### src/rtl/button_event_pkg.sv
// Shared types and constants for the button_event block: FSM state encodings
// and the press counter width.
package button_event_pkg;

  typedef enum logic [1:0] {
    IDLE  = 2'd0,
    PRESS = 2'd1,
    LONG  = 2'd2
  } state_e;

  localparam int PRESS_CNT_W = 8;

  // The press counter is modulo 2^PRESS_CNT_W, so 255 wraps to 0.
  function automatic logic [PRESS_CNT_W-1:0] press_cnt_inc(input logic [PRESS_CNT_W-1:0] v);
    return v + PRESS_CNT_W'(1);
  endfunction

endpackage

### src/rtl/button_event_edge_detect.sv
// Reusable edge detector: registers a clk-synchronous level and flags its
// rising and falling edges combinationally against the registered copy.
module edge_detect (
  input  logic clk,
  input  logic rst_n,
  input  logic d_i,
  output logic rise_o,
  output logic fall_o,
  output logic d_q_o
);

  logic d_q;

  always_ff @(posedge clk or negedge rst_n) begin
    if (!rst_n) begin
      d_q <= 1'b0;
    end else begin
      d_q <= d_i;
    end
  end

  assign rise_o = d_i & ~d_q;
  assign fall_o = ~d_i & d_q;
  assign d_q_o  = d_q;

endmodule

### src/rtl/button_event.sv
// Converts a debounced button level into press/release/long-press/repeat pulses
// and a wrapping press counter. Auto-repeat is enabled by BUTTON_EVENT_AUTO_REPEAT_EN.
module button_event
  import button_event_pkg::*;
#(
  parameter int CNT_W         = 16,
  parameter int LONG_CYCLES   = 50000,
  parameter int REPEAT_CYCLES = 10000
) (
  input  logic                   clk,
  input  logic                   rst_n,
  input  logic                   in_i,
  output logic                   press_o,
  output logic                   release_o,
  output logic                   long_press_o,
  output logic                   repeat_o,
  output logic                   held_o,
  output logic [PRESS_CNT_W-1:0] press_count_o
);

  localparam logic [CNT_W-1:0] LONG_TC   = CNT_W'(LONG_CYCLES - 1);
  localparam logic [CNT_W-1:0] REPEAT_TC = CNT_W'(REPEAT_CYCLES - 1);

  logic rise, fall, in_q;

  edge_detect u_edge (
    .clk    (clk),
    .rst_n  (rst_n),
    .d_i    (in_i),
    .rise_o (rise),
    .fall_o (fall),
    .d_q_o  (in_q)
  );

  state_e                 state_q, state_d;
  logic [CNT_W-1:0]       cnt_q, cnt_d;
  logic [PRESS_CNT_W-1:0] press_count_q, press_count_d;
  logic                   press_q, press_d;
  logic                   release_q, release_d;
  logic                   long_q, long_d;
  logic                   repeat_q, repeat_d;
  logic                   held_q, held_d;
  logic                   tc_hit;

  always_ff @(posedge clk or negedge rst_n) begin
    if (!rst_n) begin
      state_q       <= IDLE;
      cnt_q         <= '0;
      press_count_q <= '0;
      press_q       <= 1'b0;
      release_q     <= 1'b0;
      long_q        <= 1'b0;
      repeat_q      <= 1'b0;
      held_q        <= 1'b0;
    end else begin
      state_q       <= state_d;
      cnt_q         <= cnt_d;
      press_count_q <= press_count_d;
      press_q       <= press_d;
      release_q     <= release_d;
      long_q        <= long_d;
      repeat_q      <= repeat_d;
      held_q        <= held_d;
    end
  end

  always_comb begin
    state_d       = state_q;
    cnt_d         = cnt_q;
    press_count_d = press_count_q;
    press_d       = 1'b0;
    release_d     = 1'b0;
    long_d        = 1'b0;
    repeat_d      = 1'b0;
    tc_hit        = (cnt_q == ((state_q == PRESS) ? LONG_TC : REPEAT_TC));

    // Edges take precedence, so a release landing on a terminal count wins.
    if (rise) begin
      press_d       = 1'b1;
      state_d       = PRESS;
      cnt_d         = '0;
      press_count_d = press_cnt_inc(press_count_q);
    end else if (fall && state_q != IDLE) begin
      release_d = 1'b1;
      state_d   = IDLE;
      cnt_d     = '0;
    end else if (in_i && in_q) begin
      case (state_q)
        PRESS: begin
          if (tc_hit) begin
            long_d  = 1'b1;
            state_d = LONG;
            cnt_d   = '0;
          end else begin
            cnt_d = cnt_q + CNT_W'(1);
          end
        end
        LONG: begin
`ifdef BUTTON_EVENT_AUTO_REPEAT_EN
          if (tc_hit) begin
            repeat_d = 1'b1;
            cnt_d    = '0;
          end else begin
            cnt_d = cnt_q + CNT_W'(1);
          end
`else
          cnt_d = cnt_q;
`endif
        end
        default: ;
      endcase
    end

    held_d = (state_d != IDLE);
  end

  assign press_o       = press_q;
  assign release_o     = release_q;
  assign long_press_o  = long_q;
  assign repeat_o      = repeat_q;
  assign held_o        = held_q;
  assign press_count_o = press_count_q;

endmodule

### config.mk
export PLATFORM = ihp-sg13g2
export DESIGN_NAME = button_event
export DESIGN_NICKNAME = d
export VERILOG_FILES = /design/src/rtl/button_event_pkg.sv /design/src/rtl/button_event_edge_detect.sv /design/src/rtl/button_event.sv
export SDC_FILE = /design/constraint.sdc
export NUM_CORES = 1
export LEC_CHECK = 0
export BUFFER_PORTS_ARGS = -buffer_cell sg13g2_buf_2
export CAP_MARGIN = 20
export CORE_MARGIN = 20
export CORE_UTILIZATION = 60
export CTS_CLUSTER_SIZE = 5
export DETAILED_ROUTE_END_ITERATION = 16
export PLACE_DENSITY = 0.82
export SYNTH_ARGS = -nofsm -noshare
export SYNTH_HDL_FRONTEND = slang
export SYNTH_SLANG_ARGS = --single-unit
### constraint.sdc
create_clock -name clk -period 1.9 [get_ports clk]
set_input_delay 0 -clock clk [delete_from_list [all_inputs] [get_ports clk]]
set_output_delay 0 -clock clk [all_outputs]
set_load 0.1 [all_outputs]
After elaboration in Yosys (flattened, before gate mapping)
Index checks and enable logic that the tools add are counted.

cells by class
  mux-type cells = 19
  bitwise operators = 4
  reduce and logical (&&, ||, !) cells = 7
  add/subtract/negate cells = 2
  equal/unequal tests = 2

operators with widths
  operator                                                          count
  16-bit 2-to-1 mux                                                 6
  16-bit by 1-bit adder with 16-bit output (second input constant)  1
  16-bit == test                                                    1
  2-bit 2-to-1 mux                                                  5
  8-bit by 1-bit adder with 8-bit output (second input constant)    1
  1-bit 2-to-1 mux                                                  8
  3-bit nonzero test                                                2
  2-bit nonzero test                                                2
  1-bit bitwise AND                                                 2
  2-bit by 1-bit == test with 1-bit output (second input constant)  1
  1-bit logical AND                                                 2
  1-bit inverter                                                    2
  2-bit AND reduction                                               1

word-level totals
  output and inout bits = 13
  logic and storage cells = 42
  flip-flop bits (word level) = 31
  input bits = 3

Logic depth before layout (Yosys ltp)
Gate-level depths: netlist (run 1).

  depth in word-level cells = 9
  mapped depth = 7
  depth with buffers taken out = 5

By module
From an unflattened synthesis (run 1), not the netlist that was laid out.

unflattened totals
  cells, all modules = 145
  area total of the unflattened synthesis = 2721.6 um^2

by module, submodules not included
  module        seq. area each (um^2)  area each (um^2)  instances  cells each
  button_event  1469.7                 2654.4            1          142
  edge_detect   49.0                   67.1              1          3

Worst setup path after synthesis (run 1)
Ideal clock, no wire load.

  path type = flip-flop to flip-flop
  start point = reg press_count_q[0], in the netlist press_count_o[0]
  end point = reg press_count_q[7], in the netlist press_count_o[7]
  buffers on the path = 0
  data required time = 1.763 ns
  setup time = 0.137 ns
  stages on the path, launching flop included = 5
  arrival time = 1.167 ns
  clock period less this slack = 1.304 ns
  path slack = 0.596 ns
  path through = dfrbpq_1 -> and4_2 -> nand4_1 -> or2_1 -> xnor2_1

between the ends
  longest elaborated chain between the ends = 1

RTL lines
  element                                 line                    RTL
  start: declaration                      button_event.sv:37      logic [PRESS_CNT_W-1:0] press_count_q, press_count_d;
  start signal: assignment                button_event.sv:58      press_count_q <= press_count_d;
  8-bit by 1-bit adder with 8-bit output  button_event_pkg.sv:15  return v + PRESS_CNT_W'(1);

No other way between the ends.
A chain may end at the register's enable or synchronous reset.

Final worst setup path (run 1)
  start point = reg state_q[1]
  end point = reg cnt_q[9]

between the ends
  longest elaborated chain between the ends = 8
  elaborated cells on any way between the ends = 13
  classes of those cells = eq/ne (2); mux (6); reduce/logical (5)

RTL lines
  element                                   line                                    RTL
  start: declaration                        button_event.sv:35                      state_e state_q, state_d;
  start signal: assignment                  button_event.sv:56                      state_q <= state_d;
  2-bit by 1-bit == test with 1-bit output  button_event.sv:75, button_event.sv:88
  16-bit 2-to-1 mux                         button_event.sv:75                      tc_hit = (cnt_q == ((state_q == PRESS) ? LONG_TC : REPEAT_TC));
  16-bit == test                            button_event.sv:75
  16-bit 2-to-1 mux                         button_event.sv:90                      if (tc_hit) begin
  16-bit 2-to-1 mux                         button_event.sv:88                      case (state_q)
  16-bit 2-to-1 mux                         button_event.sv:87                      end else if (in_i && in_q) begin
  16-bit 2-to-1 mux                         button_event.sv:83                      end else if (fall && state_q != IDLE) begin
  16-bit 2-to-1 mux                         button_event.sv:78                      if (rise) begin
  end signal: assignment                    button_event.sv:57                      cnt_q <= cnt_d;
  end: declaration                          button_event.sv:36                      logic [CNT_W-1:0] cnt_q, cnt_d;

Several ways; a longest one is shown, not always the timed one. The select of a mux whose other input is x is not followed.

==> flow_summary.ini, run 1 <==
[global_routing]
antenna_found_initial = 0
grt_pass1_wl_um = 6840
first_global_vias = 1168
grt_usage = 0.05219
grt_max_degree = 9
overflow = 0

[pwr]
peakVddDrop_mv = 2.427
leakage_uw = 0.09948
finalPower_uw = 1611
power_density_nw_per_um2 = 535.2

[floorplanning]
rows = 17
io_pins = 16
fp.dieH_um = 108.4
die_area_sq_um = 11740
start_util = 0.6400
coreArea_sq_um = 4380
fp.dieW_um = 108.4
taps = 0

[clocking]
clk_latency_ns = 0.24
cts_setup_buffers = 0
clock_sinks = 31
htreeDepth = 3
cts_buffers = 9
clockBufferDepth = 2
cts_root_buffer = buf_2
clk_pin_slew_ns = 0.05
cts_tree = done

[outcome]
status = complete, no violations

[route]
dr.pass1.iters = 4
wirelength_um = 4002
via_per_inst = 6.340
first_iter_violations = 73
ant_nets = 0
vias = 1192
drc = 0
drt-wirelength-per-cell_um = 21.29

[placement]
dp_hpwl_um = 3089
io_buffers = 14
dp_slack_ns = 0.5857
place.gp.congestion = 0.5152

[sta]
fin_crit_ns = 1.304
setup_slack_ns = 0.5964
fmax_mhz = 767.1
hold_viol_final = 0
rsz0062_at_grt = no
layout_worst_path_cycle_share = 0.6861
tns_ns = 0
holdWs_ns = 0.2522
setup_viol = 0
fin_skew_ns = 0.007598
drv_fanout = 0
worst_pin_slew_ns = 0.3335
slew_violations = 0
slew_headroom = 0.8670

[worst_hold_path]
hp-start = in_i
holdPathEnd = u_edge.d_q_o
hold_path_class = in -> reg
hold_depth = 2

[cells_and_area]
fillers = 208
antennaDiodeCount = 0
syn2layout_area_growth_pct = 7.379
fin_nets = 192
post_route_cells_drive_above_1_share = 0.1436
final_util = 0.6872

[yosys]
netlist_instances = 161
synth_ff_type = dfrbpq_1
synth-simple-area-share = 0.2382
seq_area_frac_synth = 0.5418
synth_mux_area_frac = 0
synth_area_sq_um = 2803
syn-num-nets = 164
yosys_warnings = 1
yosys-top-cells-area = dfrbpq_1 (54%), xor2_1 (5.2%), nor2_1 (4.7%)
synth_comb_area_leader = simple AND/OR/NAND/NOR gates
yosys.cell_types.count = 30
yosysTopAreaCellShare = 0.5418
syn_area_per_cell_sq_um = 17.41
yosysMostFrequentCell = dfrbpq_1
synth_xor_area_frac = 0.09321
synth_compound_area_frac = 0.07118
synth-seq-cells = 31
yosys.area.top_type = dfrbpq_1
synth_common_cells = dfrbpq_1 (31), nor2_1 (18), nand2_1 (13), inv_1 (12), o21ai_1 (12)

[worst_setup_path]
crit_arrival_ns = 1.40
critical_path_class = reg -> reg
start_kind = register
r2r_cells = 6
path_max_fanout = 7
setup.worst_path.start = state_q[1]
worstReg2RegEnd = cnt_q[9]
rrSetupSlack_ns = 0.60
r2r-start = state_q[1]
crit_path_end_kind = register
required_ns = 2.00

[flow_run]
maxCapViolCount = 0
-- worst max-delay path, stage by stage, from the launching register on --
cell and delay, ns:
dfrbpq_1 0.19, buf_1 0.12, nand2b_1 0.16, nor4_1 0.16
o21ai_1 0.19, o21ai_1 0.27, a221oi_1 0.08
-- cells by family after synthesis --
family,count (synthesis)
compound gates,20
xor+xnor,18
buf+inv,17
flops,31
other cells,1
simple gates,74
-- layer usage --
metal,GRT usage,wire length (um),up-vias,part of all wire
Metal1,-,-,622,-
Metal2,0.1278,2015,533,0.50
Metal3,0.08608,1858,37,0.46
Metal4,0,128,0,0.032
Metal5,0,0,-,0
-- worst max path at each step --
stage	end	slack (ns)	cells after the start
finish	cnt_q[9]	0.60	6
global route	cnt_q[9]	0.41	6
floorplan	press_count_o[7]	0.60	4
global placement	cnt_q[9]	0.67	6
CTS	cnt_q[9]	0.58	6
detailed placement	cnt_q[9]	0.59	6
-- state kept, by name (all words and copies together), names as in the netlist --
| register | flops |
|---|---|
| cnt_q | 16 |
| held_o | 1 |
| long_press_o | 1 |
| press_count_o | 8 |
| press_o | 1 |
| release_o | 1 |
| state_q | 2 |
| u_edge.d_q_o | 1 |
-- where the power goes --
group | internal (uW) | switching, uW
Combinational | 73.8 | 283
Clock | 93.8 | 133
Sequential | 977 | 50.1
-- stage by stage --
stage	instance area (sq um)	instances
global route	3010	188
floorplan	2803	161
global placement	2890	176
detailed placement	2890	176
CTS	3010	188
finish	3010	188
-- repair_timing --
action                     in CTS  in global routing
setup endpoints to repair       0                  0
hold buffers                    2                  0
hold endpoints to repair        4                  0
gates resized for setup         0                  0
-- layout by cell type (no fill, tap or decap), types with 6 or more instances in the layout --
cell,n
nand4_1,8
nand3_1,9
nand2_1,13
buf_2,23
nor2_1,18
buf_1,6
o21ai_1,12
xnor2_1,8
inv_1,13
dfrbpq_1,31
xor2_1,10
-- cell type report --
type / count / area [sq um] / share of cell area
Clock buffer: 9 / 81.65 / 0.02712
Inverter: 12 / 65.32 / 0.02170
Sequential cell: 31 / 1519 / 0.5045
Clock inverter: 1 / 5.443 / 0.001808
Timing Repair Buffer: 22 / 203.2 / 0.06751
Tie cell: 1 / 7.258 / 0.002411
Multi-Input combinational cell: 112 / 1129 / 0.3749
Note: power is estimated with default switching activity, not from simulation.
==> run 2, diff against run 1 <==
Settings changed: CORE_UTILIZATION 60 to 58, PLACE_DENSITY 0.82 to 0.8.
Clock period 1.9 ns to 1.2 ns, I/O delays scaled along.
==> flow_summary.ini, run 2 (same netlist as run 1, synthesis figures left out) <==
[clocking]
clk_pin_slew_ns = 0.06
cts_buffers = 9
cts_root_buffer = buf_2
htreeDepth = 3
clockBufferDepth = 2
clock_sinks = 31
clk_latency_ns = 0.24
cts_tree = done

[route]
top_layer_used = Metal4
vias = 1312
via_per_inst = 6.160
ant_nets = 0
wl_metal2_um = 2514
dr.pass1.iters = 4
dr_wl_metal3_um = 2114
drc = 0
drt-wirelength-per-cell_um = 22.67
dr_wl_metal4_um = 198
first_iter_violations = 118
wirelength_um = 4828

[cells_and_area]
post_route_cells_drive_above_1_share = 0.1972
final_util = 0.7308
registers.top_by_ff_count = cnt_q
syn2layout_area_growth_pct = 15.79
fin_nets = 211
final_common_cell = buf_1
largest_reg_flops = 16
antennaDiodeCount = 0
final_cell_mix = buf_1 (28), buf_2 (26), dfrbpq_1 (25)

[sta]
drv_fanout = 0
slew_headroom = 0.8879
hold_viol_final = 0
fmax_mhz = 851.4
fin_crit_ns = 1.174
worst_pin_slew_ns = 0.2812
fin_skew_ns = 0.01178
rsz0062_at_grt = yes
setup_viol = 0
layout_worst_path_cycle_share = 0.9787
slew_violations = 0

[placement]
io_buffers = 14
dp_hpwl_um = 3459
place.gp.congestion = 0.4825

[floorplanning]
die_area_sq_um = 11990
rows = 17
fp.dieH_um = 109.5
taps = 0
coreArea_sq_um = 4442
fp.dieW_um = 109.5
io_pins = 16
start_util = 0.6311

[global_routing]
overflow = 0
grt_pass1_wl_um = 7380
grt_max_degree = 9
grt_usage = 0.05635
antenna_found_initial = 0
first_global_vias = 1238

[worst_setup_path]
slowest_delay_ns = 0.22
path_max_fanout = 8
crit_slowest_cell = nand4_1
critical_path_class = reg -> reg
worstPathCellList = nand2_2, nor2_2, nand4_1, or2_1, a221oi_1
start_kind = register
required_ns = 1.30
setup.worst_path.start = cnt_q[1]
crit_arrival_ns = 1.28
crit_path_end_kind = register
r2r-start = cnt_q[1]

[pwr]
peakVddDrop_mv = 3.408
power_density_nw_per_um2 = 821.5
leakage_uw = 0.09431
finalPower_uw = 2667

[flow_run]
maxCapViolCount = 0

[worst_hold_path]
hold_path_class = reg -> reg
hp-start = press_count_o[1]

[outcome]
status = complete, no violations
==> run 2: repair_timing <==
action	CTS	global route
resized for setup	0	10
hold buffers	2	0
pin swaps	2	8
setup endpoints to repair	5	13
setup buffers	4	8
hold endpoints to repair	4	0
==> run 2: final timing paths <==
check / to / slack, ns / depth (start not counted)
min: press_count_o[1] / 0.30 / 1
max in group asynchronous: u_edge.d_q_o / 0.48 / 4
min reg2reg: press_count_o[1] / 0.30 / 1
min in group asynchronous: cnt_q[11] / 0.34 / 2
max: cnt_q[9] / 0.03 / 5
max reg2reg: cnt_q[9] / 0.03 / 5
==> run 2: area by class of cell <==
| cell class | count | area [sq um] |
|---|---|---|
| repair buffers | 41 | 346.6 |
| fillers | 190 | 1196 |
| multi-input cells | 112 | 1167 |
| clock inverters | 1 | 5.443 |
| clock buffers | 15 | 125.2 |
| flip-flops and latches | 31 | 1530 |
| inverters | 12 | 65.32 |
| tie cells | 1 | 7.258 |
==> run 2: power breakdown <==
part / internal, uW / total (uW) / switching [uW]
sequential: 1560 / 1640 / 82.5
clock: 205 / 448 / 243
combinational: 126 / 580 / 454
==> run 2: worst max-delay path: cells and delay by family (launching register included) <==
kind / cells / cell delay [ns]
AOI/OAI and AO/OA: 1 / 0.13
DFF: 1 / 0.21
and+or+nand+nor: 4 / 0.70
==> run 2: layer usage <==
layer	vias up	GRT usage
Metal1	669	-
Metal2	600	0.1366
Metal3	43	0.09315
Metal4	0	0.001191
Metal5	-	0
==> run 2: through the flow <==
stage / setup TNS (ns) / hold WS, ns / setup slack, ns / cells / area (sq um)
final: 0 / 0.3017 / 0.02553 / 213 / 3246
after global routing: -0.04972 / 0.3065 / -0.03038 / 213 / 3246
after CTS: 0 / 0.3034 / 0.006928 / 205 / 3141
after detailed placement: -0.01814 / 0.2284 / -0.01400 / 183 / 2947
after global placement: 0 / 0.2329 / 0.04102 / 183 / 2947
after floorplan: 0 / 0.03223 / 0.08890 / 161 / 2809
==> run 3, diff against run 2 <==
Settings changed: CELL_PAD_IN_SITES_DETAIL_PLACEMENT set to 1, CELL_PAD_IN_SITES_GLOBAL_PLACEMENT set to 2, CORE_UTILIZATION 58 to 39, PLACE_DENSITY 0.8 to 0.78.
==> flow_summary.ini, run 3 (same netlist as run 1, synthesis figures left out) <==
[worst_setup_path]
rrSetupSlack_ns = 0.05
path_common_cell = o21ai_1
crit_slowest_cell = dfrbpq_1
slowest_delay_ns = 0.22
critPathBufInv = 2
required_ns = 1.31
crit_path_end_kind = register
critical_path_class = reg -> reg
crit_arrival_ns = 1.26
cpLargestDelayFamily = simple AND/OR/NAND/NOR gates
start_kind = register
path_max_fanout = 4
worstPathCellList = nand4_1, buf_4, nor4_2, o21ai_1, buf_1, o21ai_1, and2_1

[clocking]
htreeDepth = 3
clock_sinks = 31
cts_tree = done
cts_buffers = 9
ctsHoldBuffers = 0
clk_latency_ns = 0.22
clockBufferDepth = 2
clk_pin_slew_ns = 0.04
cts_root_buffer = buf_4

[cells_and_area]
syn2layout_area_growth_pct = 17.61
final_common_cell = buf_1
final_cell_mix = buf_1 (32), dfrbpq_1 (27), nor2_1 (17)
post_route_cells_drive_above_1_share = 0.1852
fin_nets = 214
registers.top_by_ff_count = cnt_q
largest_reg_flops = 16
final_cells = 216
stdcell_area_sq_um = 3297
antennaDiodeCount = 0

[route]
via_per_inst = 5.819
wirelength_um = 5191
first_iter_violations = 57
drc = 0
drt-wirelength-per-cell_um = 24.03
vias = 1257
ant_nets = 0
dr.pass1.iters = 4

[sta]
fin_skew_ns = 0.005572
hold_viol_final = 0
slew_headroom = 0.9042
layout_worst_path_cycle_share = 0.9599
slew_violations = 0
fmax_mhz = 868.1
setup_viol = 0
worst_pin_slew_ns = 0.2402
drv_fanout = 0
fin_crit_ns = 1.152
holdWs_ns = 0.02133

[floorplanning]
die_area_sq_um = 15570
fp.dieW_um = 124.8
coreArea_sq_um = 6706
taps = 0
start_util = 0.4180
fp.dieH_um = 124.8
io_pins = 16
rows = 21

[global_routing]
grt_max_degree = 9
grt_usage = 0.04898
grt_pass1_wl_um = 8330
first_global_vias = 1330
overflow = 0
antenna_found_initial = 0

[placement]
dp_cells = 192
dp_hpwl_um = 3781
placedInstanceArea_sq_um = 3012
io_buffers = 14
place.gp.congestion = 0.4837

[pwr]
leakage_uw = 0.2047
power_density_nw_per_um2 = 857.1
finalPower_uw = 2826
peakVddDrop_mv = 4.862

[outcome]
status = complete, no violations

[flow_run]
maxCapViolCount = 0

[worst_hold_path]
hold_path_class = in -> async
==> run 3: repair_timing <==
| action | in CTS | in global routing |
|---|---|---|
| setup buffers | 1 | 7 |
| gates resized for setup | 0 | 6 |
| endpoints found under the setup margin | 5 | 14 |
| pin swaps | 1 | 6 |
| cloned | 0 | 0 |
==> run 3: final timing paths <==
check | end | start | cells after the start
worst max-delay path | state_q[1] | cnt_q[2] | 7
min in group clk | long_press_o | in_i | 3
max in group asynchronous | held_o | rst_n | 2
worst min register to register | press_count_o[7] | press_count_o[7] | 1
worst max register to register | state_q[1] | cnt_q[2] | 7
worst min-delay path | cnt_q[15] | rst_n | 1
==> run 3: metrics by stage <==
step | TNS [ns] | utilization | setup WS (ns)
6_report | 0 | 0.4916 | 0.04812
5_1_grt | -0.02850 | 0.4916 | -0.01115
4_1_cts | 0 | 0.4773 | 0.01353
3_5_place_dp | -0.1098 | 0.4491 | -0.02836
3_3_place_gp | -0.1541 | 0.4491 | -0.05255
2_1_floorplan | 0 | - | 0.08890
==> run 3: cell type report <==
| class | count | area [sq um] |
|---|---|---|
| Tie cell | 1 | 7.258 |
| Multi-Input combinational cell | 112 | 1156 |
| Sequential cell | 31 | 1526 |
| Clock inverter | 1 | 5.443 |
| Clock buffer | 15 | 174.2 |
| Fill cell | 476 | 3409 |
| Inverter | 12 | 65.32 |
| Timing Repair Buffer | 44 | 362.9 |
==> run 3: layer usage <==
metal	global-route usage	up-vias	share of wire	wire length [um]
Metal1	-	680	-	-
Metal2	0.1261	571	0.56	2893
Metal3	0.07603	6	0.44	2268
Metal4	0	0	0.0058	30
Metal5	0	-	0	0
==> run 3: where the power goes <==
group          internal (uW)  total, uW  switching, uW
clock                    333        605            273
sequential              1560       1640           76.0
combinational            125        584            459
total                   2020       2830            807
